===== config.mk =====
export PLATFORM = ihp-sg13g2
export DESIGN_NAME = psimd_fpu_issue_ctrl
export DESIGN_NICKNAME = d
export VERILOG_FILES = /design/src/rtl/psimd_fpu_pkg.sv /design/src/rtl/psimd_fpu_lat_lut.sv /design/src/rtl/psimd_fpu_issue_ctrl.sv
export SDC_FILE = /design/constraint.sdc
export NUM_CORES = 1
export LEC_CHECK = 0
export ABC_AREA = 0
export BUFFER_PORTS_ARGS = -buffer_cell sg13g2_buf_2
export CAP_MARGIN = 5
export CELL_PAD_IN_SITES_DETAIL_PLACEMENT = 0
export CELL_PAD_IN_SITES_GLOBAL_PLACEMENT = 1
export CORE_ASPECT_RATIO = 0.75
export CORE_UTILIZATION = 41
export CTS_BUF_LIST = sg13g2_buf_16
export CTS_CLUSTER_DIAMETER = 100
export DETAILED_ROUTE_END_ITERATION = 6
export HOLD_SLACK_MARGIN = 0.02
export PLACE_DENSITY = 0.85
export SYNTH_ARGS = -nofsm -noshare
export SYNTH_HDL_FRONTEND = slang
export SYNTH_SLANG_ARGS = --single-unit

===== constraint.sdc =====
create_clock -name clk -period 1.4 [get_ports clk]
set_input_delay 0.07 -clock clk [delete_from_list [all_inputs] [get_ports clk]]
set_output_delay 0.07 -clock clk [all_outputs]
set_load 0.01 [all_outputs]

===== src/rtl/psimd_fpu_pkg.sv =====
// Shared definitions for the PSIMD FP issue sequencer.
// Contents:
//   - functional-unit encodings as carried on in_ena / wb_unit
//   - NUM_UNITS, the width of the one-hot unit_start vector
//   - state_t, the sequencer state type
//   - max_int, used to size the shared latency/timeout counter
package psimd_fpu_pkg;

    localparam int NUM_UNITS = 9;

    localparam logic [3:0] ENC_NONE   = 4'd0;
    localparam logic [3:0] ENC_ADDSUB = 4'd1;
    localparam logic [3:0] ENC_MUL    = 4'd2;
    localparam logic [3:0] ENC_DIV    = 4'd3;
    localparam logic [3:0] ENC_SQRT   = 4'd4;
    localparam logic [3:0] ENC_SGNJ   = 4'd5;
    localparam logic [3:0] ENC_MINMAX = 4'd6;
    localparam logic [3:0] ENC_I2F    = 4'd7;
    localparam logic [3:0] ENC_F2I    = 4'd8;
    localparam logic [3:0] ENC_FMA    = 4'd9;

    typedef enum logic [1:0] {
        IDLE = 2'd0,
        EXEC = 2'd1,
        WB   = 2'd2
    } state_t;

    function automatic int max_int(input int a, input int b);
        return (a > b) ? a : b;
    endfunction

endpackage


===== src/rtl/psimd_fpu_lat_lut.sv =====
// Combinational decode of a unit encoding.
// Ports:
//   enc      in   unit encoding (0 none, 1..9 functional units)
//   legal    out  encoding names a real unit (1..9)
//   is_iter  out  unit is iterative (div/sqrt) and completes on a done input
//   lat      out  counter load value: fixed latency for pipelined units,
//                 DIV_TIMEOUT for iterative units (wait budget)
//   onehot   out  start vector, bit enc-1 set for a legal encoding
module psimd_fpu_lat_lut
    import psimd_fpu_pkg::*;
#(
    parameter int ADD_LAT     = 3,
    parameter int MUL_LAT     = 3,
    parameter int FMA_LAT     = 5,
    parameter int MISC_LAT    = 1,
    parameter int DIV_TIMEOUT = 64,
    parameter int CNT_W       = 7
) (
    input  logic [3:0]           enc,
    output logic                 legal,
    output logic                 is_iter,
    output logic [CNT_W-1:0]     lat,
    output logic [NUM_UNITS-1:0] onehot
);

    always_comb begin
        // NOTE: every output gets a default before the case so no path
        // leaves one unassigned, which would infer a latch.
        legal   = 1'b1;
        is_iter = 1'b0;
        lat     = '0;
        onehot  = '0;
        case (enc)
            ENC_ADDSUB: lat = CNT_W'(ADD_LAT);
            ENC_MUL:    lat = CNT_W'(MUL_LAT);
            ENC_FMA:    lat = CNT_W'(FMA_LAT);
            ENC_SGNJ, ENC_MINMAX, ENC_I2F, ENC_F2I:
                        lat = CNT_W'(MISC_LAT);
            ENC_DIV, ENC_SQRT: begin
                is_iter = 1'b1;
                lat     = CNT_W'(DIV_TIMEOUT);
            end
            default:    legal = 1'b0;
        endcase
        if (legal) begin
            onehot = NUM_UNITS'(1) << (enc - 4'd1);
        end
    end

endmodule


===== src/rtl/psimd_fpu_issue_ctrl.sv =====
// Single-issue sequencer between the PSIMD FP decoder and the FP units.
// Ports:
//   clk, rst_n                  clock, asynchronous active-low reset
//   in_valid/in_ready           decoded-op handshake
//   in_ena, in_op, in_sel1,
//   in_sel2, in_rm, in_rd,
//   in_wr_en                    decoded op fields
//   unit_start                  one-hot start pulse, bit k-1 for encoding k
//   op_q, sel1_q, sel2_q, rm_q  latched controls to the datapath
//   div_done, sqrt_done         completion of the iterative units
//   wb_valid/wb_ready           writeback handshake, wb_rd/wb_unit held
//   retire                      pulse when an op completes
//   err_illegal, err_timeout    error pulses
module psimd_fpu_issue_ctrl
    import psimd_fpu_pkg::*;
#(
    parameter int ADD_LAT     = 3,
    parameter int MUL_LAT     = 3,
    parameter int FMA_LAT     = 5,
    parameter int MISC_LAT    = 1,
    parameter int DIV_TIMEOUT = 64
) (
    input  logic                 clk,
    input  logic                 rst_n,
    input  logic                 in_valid,
    output logic                 in_ready,
    input  logic [3:0]           in_ena,
    input  logic                 in_op,
    input  logic [1:0]           in_sel1,
    input  logic [2:0]           in_sel2,
    input  logic [2:0]           in_rm,
    input  logic [4:0]           in_rd,
    input  logic                 in_wr_en,
    output logic [NUM_UNITS-1:0] unit_start,
    output logic                 op_q,
    output logic [1:0]           sel1_q,
    output logic [2:0]           sel2_q,
    output logic [2:0]           rm_q,
    input  logic                 div_done,
    input  logic                 sqrt_done,
    output logic                 wb_valid,
    input  logic                 wb_ready,
    output logic [4:0]           wb_rd,
    output logic [3:0]           wb_unit,
    output logic                 retire,
    output logic                 err_illegal,
    output logic                 err_timeout
);

    // One counter serves both the fixed latency and the div/sqrt wait
    // budget, so it is sized for the largest of them.
    localparam int MAX_CNT = max_int(max_int(max_int(ADD_LAT, MUL_LAT),
                                             max_int(FMA_LAT, MISC_LAT)),
                                     DIV_TIMEOUT);
    localparam int CNT_W = $clog2(MAX_CNT + 1);

    state_t                 state_q;
    logic [3:0]             enc_q;
    logic [4:0]             rd_q;
    logic                   wr_en_q;
    logic                   iter_q;
    logic [CNT_W-1:0]       cnt_q;

    logic                   lut_legal;
    logic                   lut_iter;
    logic [CNT_W-1:0]       lut_lat;
    logic [NUM_UNITS-1:0]   lut_onehot;
    logic                   done_match;
    logic                   cnt_last;

    psimd_fpu_lat_lut #(
        .ADD_LAT     (ADD_LAT),
        .MUL_LAT     (MUL_LAT),
        .FMA_LAT     (FMA_LAT),
        .MISC_LAT    (MISC_LAT),
        .DIV_TIMEOUT (DIV_TIMEOUT),
        .CNT_W       (CNT_W)
    ) u_lat_lut (
        .enc     (in_ena),
        .legal   (lut_legal),
        .is_iter (lut_iter),
        .lat     (lut_lat),
        .onehot  (lut_onehot)
    );

    assign done_match = (enc_q == ENC_DIV) ? div_done : sqrt_done;
    assign cnt_last   = (cnt_q == CNT_W'(1));

    // in_ready is held low while reset is asserted so that every output
    // reads 0 during reset, even though the state is already IDLE.
    assign in_ready    = (state_q == IDLE) && rst_n;
    assign wb_valid    = (state_q == WB) && wr_en_q;
    assign retire      = (state_q == WB) && (!wr_en_q || wb_ready);
    assign err_timeout = (state_q == EXEC) && iter_q && !done_match && cnt_last;
    assign wb_rd       = rd_q;
    assign wb_unit     = enc_q;

    always_ff @(posedge clk or negedge rst_n) begin
        if (!rst_n) begin
            state_q     <= IDLE;
            enc_q       <= ENC_NONE;
            rd_q        <= '0;
            wr_en_q     <= 1'b0;
            iter_q      <= 1'b0;
            cnt_q       <= '0;
            op_q        <= 1'b0;
            sel1_q      <= '0;
            sel2_q      <= '0;
            rm_q        <= '0;
            unit_start  <= '0;
            err_illegal <= 1'b0;
        end else begin
            // NOTE: non-blocking assignments throughout; every register
            // samples pre-edge values, so statement order here is irrelevant.
            unit_start  <= '0;
            err_illegal <= 1'b0;
            case (state_q)
                IDLE: begin
                    if (in_valid) begin
                        if (!lut_legal) begin
                            err_illegal <= 1'b1;
                        end else begin
                            enc_q      <= in_ena;
                            rd_q       <= in_rd;
                            wr_en_q    <= in_wr_en;
                            iter_q     <= lut_iter;
                            cnt_q      <= lut_lat;
                            op_q       <= in_op;
                            sel1_q     <= in_sel1;
                            sel2_q     <= in_sel2;
                            rm_q       <= in_rm;
                            unit_start <= lut_onehot;
                            state_q    <= EXEC;
                        end
                    end
                end
                EXEC: begin
                    // Iterative units: done wins over an expiring budget
                    // when both fall in the same cycle.
                    if (iter_q && done_match) begin
                        state_q <= WB;
                    end else if (cnt_last) begin
                        state_q <= iter_q ? IDLE : WB;
                    end else begin
                        cnt_q <= cnt_q - CNT_W'(1);
                    end
                end
                WB: begin
                    if (retire) begin
                        state_q <= IDLE;
                    end
                end
                default: state_q <= IDLE;
            endcase
        end
    end

endmodule


=== Word level (Yosys, flattened, before mapping) ===
Index checks and enable logic that the tools add are counted.

* Word-level logic and storage cells: 75
* Output and inout port bits: 32
* Flip-flop bits (word level): 39
* Input port bits: 25

* Add/sub/neg operators: 2
* Reductions and logical operators: 19
* Muxes and demuxes: 22
* Shift operators: 1
* Equal/unequal tests: 19

{| class="wikitable"
|+ Operator list
! operator !! count
|-
| 2-to-1 mux 7 bit || 4
|-
| case mux 7 bit (4 select lines) || 1
|-
| 2-to-1 mux 9 bit || 3
|-
| equality test 4 x 3 -> 1 bit (second input constant) || 4
|-
| case mux 7 bit (2 select lines) || 1
|-
| equality test 4 x 2 -> 1 bit (second input constant) || 3
|-
| 2-to-1 mux 2 bit || 6
|-
| != test 2 bit (second input constant) || 5
|-
| OR reduction 9 bit || 1
|-
| << shifter 1 x 4 -> 9 bit (first input constant) || 1
|-
| equality test 4 bit (second input constant) || 2
|-
| equality test 7 x 1 -> 1 bit (second input constant) || 1
|-
| logical AND 1 bit || 7
|-
| subtractor 7 x 1 -> 7 bit (second input constant) || 1
|-
| 2-to-1 mux 1 bit || 6
|-
| case mux 2 bit (3 select lines) || 1
|-
| AND reduction 5 bit || 1
|-
| equality test 4 x 1 -> 1 bit (second input constant) || 1
|-
| AND reduction 4 bit || 1
|-
| OR reduction 2 bit || 2
|-
| OR reduction 4 bit || 1
|-
| subtractor 4 x 1 -> 4 bit (second input constant) || 1
|-
| != test 3 x 2 -> 1 bit (second input constant) || 1
|-
| AND reduction 3 bit || 1
|-
| 6 further kinds || 7
|}

=== Logic depth before layout (Yosys ltp) ===
Gate-level depths: netlist (run 1).

* Word-level depth: 6
* Depth in mapped cells: 8
* Gate-level depth less buffers: 6

=== Hierarchy ===
A second synthesis (run 1) with hierarchy kept.

* Cell total of the unflattened synthesis: 184
* Area, all modules: 3470.8 um^2

{| class="wikitable"
|+ By module, submodules not included
! module !! sequential area each (um^2) !! times used !! area an instance (um^2) !! cells an instance
|-
| psimd_fpu_issue_ctrl || 1910.6 || 1 || 3140.6 || 150
|-
| psimd_fpu_lat_lut || 0.0 || 1 || 330.2 || 34
|}

=== Worst setup path after synthesis (run 1) ===
No wires, ideal clock.

* Kind: register -> register
* Start point: register state_q[0]
* End point: register cnt_q[0]
* Period minus slack after synthesis: 1.037 ns
* Cell stages (with the launch flop): 8
* Arrival time: 0.915 ns
* Slack: 0.363 ns
* Library setup time: 0.122 ns
* Path buffers: 1
* Data required time: 1.278 ns
* Path through: dfrbpq_1 -> nor2_1 -> nand4_1 -> buf_2 -> o21ai_1 -> nand2_2 -> inv_4 -> mux2_1

* Longest elaborated chain between the ends: 3
* Elaborated cells on any way between the ends: 9
* Classes of those cells: eq/ne: 5; mux: 1; reduce/logical: 3

{| class="wikitable"
|+ RTL lines
! element !! line !! text
|-
| start, declared || psimd_fpu_issue_ctrl.sv:57 || <nowiki>state_t state_q;</nowiki>
|-
| start signal, assigned || psimd_fpu_issue_ctrl.sv:143 || <nowiki>state_q <= iter_q ? IDLE : WB;</nowiki>
|-
| equality test 2 x 1 -> 1 bit / logical NOT 2 bit (equally long branches) || psimd_fpu_issue_ctrl.sv:117 || <nowiki>case (state_q)</nowiki>
|-
| != test 2 bit (no source line) / nonzero test 2 bit (equally long branches) || - ||
|-
| AND reduction 5 bit (no source line) || - ||
|-
| end signal, assigned || psimd_fpu_issue_ctrl.sv:127 || <nowiki>cnt_q <= lut_lat;</nowiki>
|-
| end signal, assigned || psimd_fpu_issue_ctrl.sv:145 || <nowiki>cnt_q <= cnt_q - CNT_W'(1);</nowiki>
|-
| end, declared || psimd_fpu_issue_ctrl.sv:62 || <nowiki>logic [CNT_W-1:0] cnt_q;</nowiki>
|}

Parallel ways exist; a longest one is shown, timed or not.
A chain may end at the register's enable or synchronous reset.

=== Final worst setup path (run 1) ===
Ends and elaborated chain as after synthesis.

==> impl_metrics.json, run 1 <==
{
  "layout_common_cells": "buf_2, dfrbpq_1, mux2_1, nor2_1, buf_1",
  "path_class": "reg -> reg",
  "maxSlewHeadroom": 0.8585,
  "dr_total_vias": 1432,
  "fin_crit_ps": 1259,
  "globalplace.congestion": 0.5120,
  "final_cell_area_um2": 4260,
  "synthSimpleGateAreaFrac": 0.2026,
  "ys_seq_area_frac": 0.5783,
  "worst_setup_path_start_kind": "register",
  "routed_via_density": 5.798,
  "yosys_register_bits": 39,
  "dp_hpwl_um": 4989,
  "leakagePower_nw": 255.3,
  "syn2layout_area_growth_pct": 28.94,
  "first_iter_violations": 75,
  "die_area_um2": 15630,
  "grt_use_total": 0.06055,
  "nets": 273,
  "worst_pin_slew_ps": 354.7,
  "h-tree-depth": 3,
  "cts_buffers": 9,
  "antenna_found_initial": 0,
  "synth_compound_area_frac": 0.08289,
  "post-route-period-util": 0.8989,
  "cts_tree": "built",
  "ir_drop_mv": 11.20,
  "ys.flop_type": "dfrbpq_1",
  "multi_input_area_um2": 1270,
  "critPathBufInv": 1,
  "die_y_um": 112.7,
  "start_util": 0.4235,
  "cts.sinks": 39,
  "arrival_ps": 1300,
  "nWellTaps": 0,
  "rsz0062_at_grt": "false",
  "worstPathCellList": "nand2b_1 > o21ai_1 > nand2_2 > inv_4 > mux2_1",
  "diodes": 0,
  "final_max_slew_viol_count": 0,
  "drive_gt1_frac": 0.2753,
  "ant_nets": 0,
  "route.detailed.drc": 0,
  "grt_overflow": 0,
  "area.sequential_um2": 1911,
  "first_global_vias": 1598,
  "synthDistinctLibCells": 26,
  "setup_violations": 0,
  "totalWireLength_um": 6305,
  "clk_pin_slew_worst_paths_ps": 20,
  "synthXorXnorAreaFrac": 0,
  "synthMuxAreaShare": 0.09885,
  "finalClockSkew_ps": 5.104,
  "post-place-ws_ps": 157.5,
  "status": "finished, final reports clean",
  "drv_fanout": 0,
  "cts_resized": 0,
  "ios": 57,
  "finalHoldViolCount": 0,
  "yosys_warnings": 1,
  "cp_slowest_stage_delay_ps": 360,
  "netlist_instances": 173,
  "dpl_cell_area_um2": 3847,
  "portBuffers": 56,
  "cap_violations": 0,
  "slowest_stage": "o21ai_1",
  "worstHoldPathType": "in -> reg",
  "path_delay_family": "compound AO/OA/AOI/OAI gates",
  "routedWlPerCell_um": 25.53,
  "drt-pass1-iter-count": 4,
  "ctsHoldBuffers": 0,
  "final_core_util": 0.5460,
  "syn_area_um2": 3304,
  "max_freq_ghz": 0.7946,
  "grt_start_max_net_pins": 9,
  "critical_path_required_ps": 1440,
  "nFillCells": 413,
  "crit_path_end_kind": "register",
  "final_common_cell": "buf_2",
  "clock_latency_ps": 160,
  "core_um2": 7802,
  "synth_comb_area_leader": "simple AND/OR/NAND/NOR gates",
  "syn_avg_cell_area_um2": 19.10,
  "rows": 20,
  "cts_max_path_buffers": 2,
  "grt_pass1_wl_um": 10190,
  "fin_ws_ps": 141.5,
  "fp.dieW_um": 138.7,
  "cts_setup_buffers": 0,
  "path_max_fanout": 6,
  "cts-root-buf": "buf_16",
  "tns_ps": 0,
  "syn_nets": 198,
  "pwr_density_cell_nw_per_um2": 1098
}
[sequential cells by signal (all words and copies together), names as in the netlist]
signal,count
sel2_q,3
unit_start,9
wb_rd,5
cnt_q,7
wb_unit,4
op_q,1
rm_q,3
err_illegal,1
iter_q,1
sel1_q,2
wr_en_q,1
state_q,2
[cell usage after synthesis, types with 6 or more instances]
cell type,number,area (µm²)
nor2b_1,7,63.50
nor4_1,7,76.20
inv_1,7,38.10
mux2_1,18,326.6
a21oi_1,9,81.65
dfrbpq_1,39,1911
nand3_1,6,54.43
o21ai_1,12,108.9
nor3_1,6,54.43
nand2_1,11,79.83
nor2_1,16,116.1
[metal layers]
layer | track usage | routed length (µm) | vias to the layer above
Metal5 | 0 | 0 | -
Metal4 | 0 | 148 | 0
Metal3 | 0.1024 | 3077 | 21
Metal2 | 0.1458 | 3079 | 625
Metal1 | - | - | 786
[worst register-to-register path, delay by kind of cell, from the launching register on]
kind,cells,stage delay (ps)
AO/OA/AOI/OAI,1,360
AND/OR/NAND/NOR,2,350
flip-flops,1,220
multiplexers,1,160
buffers and inverters,1,60
[cell families (layout without fill, tap and decap cells)]
logic type      Yosys count  after routing
compound gates           28             28
mux                      18             18
simple gates             73             73
buf+inv                  15             89
flops                    39             39
[cell type report]
type	count	area share
Clock buffer	9	0.09583
Multi-Input combinational cell	119	0.2981
Sequential cell	39	0.4485
Inverter	8	0.01150
Timing Repair Buffer	71	0.1448
Clock inverter	1	0.001278
[through the flow]
stage | cells | hold WS, ps | total power [mW]
after floorplan | 173 | 167.0 | 2.960
after CTS | 247 | 55.05 | 4.714
after global routing | 247 | 61.14 | 4.913
after detailed placement | 237 | 231.8 | 3.410
final | 247 | 67.98 | 4.677
after global placement | 237 | 231.7 | 3.391
[power by group]
group          switching, mW  internal [mW]
Clock                  0.344          0.933
Sequential             0.185           2.08
Combinational          0.583          0.548
Total                   1.11           3.57
[worst paths after layout]
path,to,start,slack [ps],cells past startpoint
worst max register to register,cnt_q[0],state_q[0],140,5
worst min-delay path,unit_start[2],in_ena[3],70,2
min in group asynchronous,cnt_q[5],rst_n,150,1
max in group asynchronous,sel1_q[1],rst_n,880,3
worst max-delay path,cnt_q[0],state_q[0],140,5
worst min register to register,wb_unit[3],wb_unit[3],310,2
(Power assumes the default switching activity.)
==> run 2, diff against run 1 <==
- CORE_UTILIZATION: 41 -> 37
- PLACE_DENSITY: 0.85 -> 0.81
- clock period: 1.4 -> 1.1 ns (I/O delays scaled with it)
==> run 2 against run 1 <==
  * The flow now finishes with violations (setup timing)
  * Combinational power up 42%
  * Clock skew decreased by 3.3 ps
  * Worst hold slack gained 19 ps
  * Sequential share of layout area fell by 1.8 points
  * Utilization down 2.9 points
  * Die area is 7.7% higher
  * First-iteration DRC count is 32% lower
  * Non-clock buffer count up 20
  * Critical path depth unchanged
  * Register-to-register slack worse by 180 ps
  * Final cell count grew 8.1%
  * Clock-buffer cell count unchanged
  * Largest cell class unchanged
==> impl_metrics.json, run 2 (synthesized netlist as in run 1, its figures left out) <==
{
  "critPathBufInv": 2,
  "path_class": "reg -> out",
  "die_y_um": 116.8,
  "highest_layer": "Metal4",
  "leakagePower_nw": 290.4,
  "ios": 57,
  "layout_common_cells": "buf_2, dfrbpq_1, buf_1, mux2_1, nor2_1",
  "slowest_stage": "or4_1",
  "metal3_length_um": 3710,
  "dpl_cell_area_um2": 3988,
  "syn2layout_area_growth_pct": 34.65,
  "path_delay_family": "simple AND/OR/NAND/NOR gates",
  "clock_latency_ps": 160,
  "wl_metal2_um": 2978,
  "drive_gt1_frac": 0.3071,
  "routedWlPerCell_um": 25.27,
  "arrival_ps": 1100,
  "globalplace.congestion": 0.5151,
  "cts-root-buf": "buf_16",
  "h-tree-depth": 3,
  "worst_setup_path_start_kind": "register",
  "final_cell_area_um2": 4449,
  "regMostFlops": "unit_start",
  "first_iter_violations": 51,
  "cts.sinks": 39,
  "post-route-period-util": 1.051,
  "grt_overflow": 0,
  "largest_register_ffs": 9,
  "grt_use_total": 0.05751,
  "path_max_fanout": 3,
  "grt_pass1_wl_um": 10840,
  "whs_ps": 87.29,
  "grt_start_max_net_pins": 9,
  "cp_slowest_stage_delay_ps": 230,
  "ant_nets": 0,
  "totalWireLength_um": 6748,
  "worst_pin_slew_ps": 274.9,
  "antenna_found_initial": 0,
  "final_max_slew_viol_count": 0,
  "setup_violations": 5,
  "pwr_density_cell_nw_per_um2": 1376,
  "cap_violations": 0,
  "final_core_util": 0.5166,
  "worstPathCellList": "or4_1 > nor4_2 > buf_1 > and4_1 > buf_2",
  "dr_total_vias": 1547,
  "critical_path_required_ps": 1040,
  "tns_ps": -137.6,
  "clk_pin_slew_worst_paths_ps": 20,
  "cts_tree": "built",
  "final_common_cell": "buf_2",
  "maxSlewHeadroom": 0.8904,
  "finalClockSkew_ps": 1.793,
  "nWellTaps": 0,
  "start_util": 0.3837,
  "portBuffers": 56,
  "core_um2": 8611,
  "rows": 21,
  "worstHoldPathType": "in -> reg",
  "nets": 293,
  "violations": "setup timing",
  "fp.dieW_um": 144.1,
  "finalHoldViolCount": 0,
  "cts_max_path_buffers": 2,
  "max_freq_ghz": 0.8648,
  "cts_buffers": 9,
  "wl_metal4_um": 60,
  "first_global_vias": 1738,
  "die_area_um2": 16840,
  "diodes": 0,
  "route.detailed.drc": 0,
  "routed_via_density": 5.794,
  "drv_fanout": 0,
  "fin_ws_ps": -56.31,
  "fin_total_pwr_mw": 6.123,
  "status": "complete, but fails checks",
  "rsz0062_at_grt": "true",
  "dp_hpwl_um": 5277,
  "drt-pass1-iter-count": 4,
  "ir_drop_mv": 11.10,
  "crit_path_end_kind": "output port",
  "ctsHoldBuffers": 0,
  "fin_crit_ps": 1156
}
==> run 2: changes by cell type in the layout (fill, tap and decap cells not counted), sizes merged <==
cell and delta:
buf +20
==> run 2: per-stage QoR <==
step | worst slack, ps | instances
after floorplan | 62.69 | 173
after global placement | -75.60 | 255
after detailed placement | -57.73 | 255
after CTS | -47.67 | 266
after global routing | -122.0 | 267
final | -56.31 | 267
==> run 2: final timing paths <==
| check | startpoint | endpoint | slack [ps] | cells past startpoint |
|---|---|---|---|---|
| worst min-delay path | in_sel1[0] | sel1_q[0] | 90 | 2 |
| worst min register to register | sel1_q[0] | sel1_q[0] | 310 | 1 |
| min in group asynchronous | rst_n | cnt_q[4] | 120 | 1 |
| worst max-delay path | cnt_q[4] | err_timeout | -60 | 5 |
| worst max register to register | cnt_q[4] | cnt_q[0] | -40 | 6 |
| max in group asynchronous | rst_n | unit_start[3] | 610 | 3 |
==> run 2: layer usage <==
metal	vias up	global-route usage
Metal1	826	-
Metal2	703	0.1169
Metal3	18	0.1128
Metal4	0	0
Metal5	-	0
==> run 2: timing repair <==
action / 4_1_cts / 5_1_grt
resized for setup: 2 / 7
pin swaps: 1 / 4
endpoints found under the setup margin: 9 / 22
setup buffers: 1 / 1
==> run 2: final cells by class <==
type                            count  area, µm²
Fill cell                         488       4162
Sequential cell                    39       1914
Multi-Input combinational cell    119       1286
Timing Repair Buffer               91      785.6
Clock buffer                        9      408.2
Inverter                            8      48.99
Clock inverter                      1      5.443
==> run 2: report_power, final <==
part / internal, mW / switching (mW)
Combinational: 0.804 / 0.810
Clock: 1.19 / 0.454
Sequential: 2.66 / 0.209
Total: 4.65 / 1.47
==> run 2: worst register-to-register path, stage by stage (launching register included) <==
cell and delay [ps]:
dfrbpq_2 180, or4_1 230, nor4_2 150, o21ai_1 180, nand2_2 90, inv_4 50, mux2_1 130
==> run 3, diff against run 2 <==
- CORE_UTILIZATION: 37 -> 45
- PLACE_DENSITY: 0.81 -> 0.92
- clock period: 1.1 -> 1.35 ns (I/O delays scaled with it)
==> run 3 against run 2 <==
  * The run now ends clean
  * Register-to-register slack improved by 180 ps
  * Global-route usage increased by 0.69 points
  * Clock power decreased by 18%
  * Utilization increased by 8.7 points
  * Via count decreased by 3.2%
  * Sequential share of layout area increased by 1.7 points
  * Total power decreased by 20%
  * Clock-buffer cell count unchanged
  * Critical endpoint is now cnt_q[6]
  * Largest power group unchanged
==> impl_metrics.json, run 3 (synthesized netlist as in run 1, its figures left out) <==
{
  "status": "finished, final reports clean",
  "cp_slowest_stage_delay_ps": 310,
  "min_to": "wb_rd[4]",
  "r2r_start": "cnt_q[2]",
  "final_max_slew_viol_count": 0,
  "clock_latency_ps": 160,
  "start_util": 0.4675,
  "antenna_found_initial": 0,
  "arrival_ps": 1250,
  "ctsHoldBuffers": 0,
  "leakagePower_nw": 206.9,
  "pwr_density_cell_nw_per_um2": 1143,
  "grt_overflow": 0,
  "worst_setup_path_start_kind": "register",
  "routedWlPerCell_um": 26.19,
  "setup_violations": 0,
  "nFillCells": 353,
  "drv_fanout": 0,
  "cts_tree": "built",
  "cp.depth": 5,
  "routed_via_density": 6.036,
  "die_y_um": 109.2,
  "cts_buffers": 9,
  "startpoint": "cnt_q[2]",
  "finalHoldViolCount": 0,
  "cts_max_path_buffers": 2,
  "multi_input_area_um2": 1270,
  "regToRegEndpoint": "cnt_q[6]",
  "layout_common_cells": "buf_2, dfrbpq_1, mux2_1, nor2_1, buf_1",
  "final_common_cell": "buf_2",
  "max_freq_ghz": 0.8263,
  "clk_pin_slew_worst_paths_ps": 20,
  "slowest_stage": "nor4_1",
  "hp-start": "in_rd[4]",
  "rrSetupSlack_ps": 140,
  "syn2layout_area_growth_pct": 29.21,
  "critPathBufInv": 0,
  "dr_total_vias": 1497,
  "fin_crit_ps": 1210,
  "ant_nets": 0,
  "finalClockSkew_ps": 1.637,
  "ir_drop_mv": 8.871,
  "path_class": "reg -> reg",
  "first_global_vias": 1601,
  "area.sequential_um2": 1911,
  "path_delay_family": "simple AND/OR/NAND/NOR gates",
  "fin_total_pwr_mw": 4.880,
  "cts_setup_buffers": 0,
  "path_common_cell": "nor4_1",
  "die_area_um2": 14630,
  "core_um2": 7067,
  "ios": 57,
  "route.detailed.drc": 0,
  "hold_depth": 2,
  "cap_violations": 0,
  "critical_path_required_ps": 1390,
  "path_max_fanout": 5,
  "portBuffers": 56,
  "worstPathCellList": "or4_1 > nor4_1 > a21o_1 > and4_1 > nor4_1",
  "worst_pin_slew_ps": 337.6,
  "rows": 19,
  "cts_resized": 0,
  "grt_use_total": 0.06438,
  "diodes": 0,
  "nWellTaps": 0,
  "fp.dieW_um": 133.9,
  "grt_start_max_net_pins": 9,
  "nets": 274,
  "rsz0062_at_grt": "false",
  "post-route-period-util": 0.8964,
  "cts-root-buf": "buf_16",
  "tns_ps": 0,
  "crit_path_end_kind": "register",
  "reg2reg_depth": 5,
  "maxSlewHeadroom": 0.8653,
  "worstHoldPathType": "in -> reg",
  "drt-pass1-iter-count": 4,
  "h-tree-depth": 3,
  "cts.sinks": 39,
  "dp_hpwl_um": 5066,
  "regMostFlops": "unit_start",
  "largest_register_ffs": 9,
  "first_iter_violations": 60,
  "globalplace.congestion": 0.5172,
  "grt_pass1_wl_um": 10430,
  "totalWireLength_um": 6495,
  "drive_gt1_frac": 0.2782
}
run 3: cell types whose count changed in the layout (fill, tap and decap cells not counted), sizes merged:
cell  before  now
buf      100   81
run 3: per-layer routing:
metal | share of wire | global-route usage | wire, µm
Metal2 | 0.46 | 0.1358 | 3011
Metal3 | 0.53 | 0.1223 | 3465
Metal4 | 0.0028 | 0 | 18
Metal5 | 0 | 0 | 0
run 3: worst register-to-register path, stage by stage (launching register included):
cell	delay (ps)
dfrbpq_1	200
or4_1	240
nor4_1	310
a21o_1	150
and4_1	160
nor4_1	40
run 3: where the power goes:
group / switching [mW] / internal [mW]
combinational: 0.606 / 0.579
sequential: 0.196 / 2.16
clock: 0.370 / 0.968
total: 1.17 / 3.71
run 3: area by class of cell:
cell class	count	area share
Clock inverter	1	0.001275
Inverter	8	0.01147
Multi-Input combinational cell	119	0.2975
Sequential cell	39	0.4475
Clock buffer	9	0.09562
Timing Repair Buffer	72	0.1466
run 3: how the worst max path moves through the flow:
| stage | slack [ps] | endpoint |
|---|---|---|
| finish | 140 | cnt_q[6] |
| global route | 60 | cnt_q[0] |
| CTS | 150 | cnt_q[0] |
| detailed placement | 160 | cnt_q[6] |
| global placement | 170 | cnt_q[0] |
| floorplan | 310 | cnt_q[0] |
run 3: through the flow:
stage                 util  hold slack (ps)  setup slack (ps)  instances  area [µm²]
finish              0.6041            100.4             139.9        248        4269
global route        0.6041            91.13             63.23        248        4269
CTS                 0.6041            89.35             146.6        248        4269
detailed placement  0.5456            260.1             161.8        238        3856
global placement    0.5456            257.4             173.7        238        3856
floorplan                -            164.5             312.7        173        3304
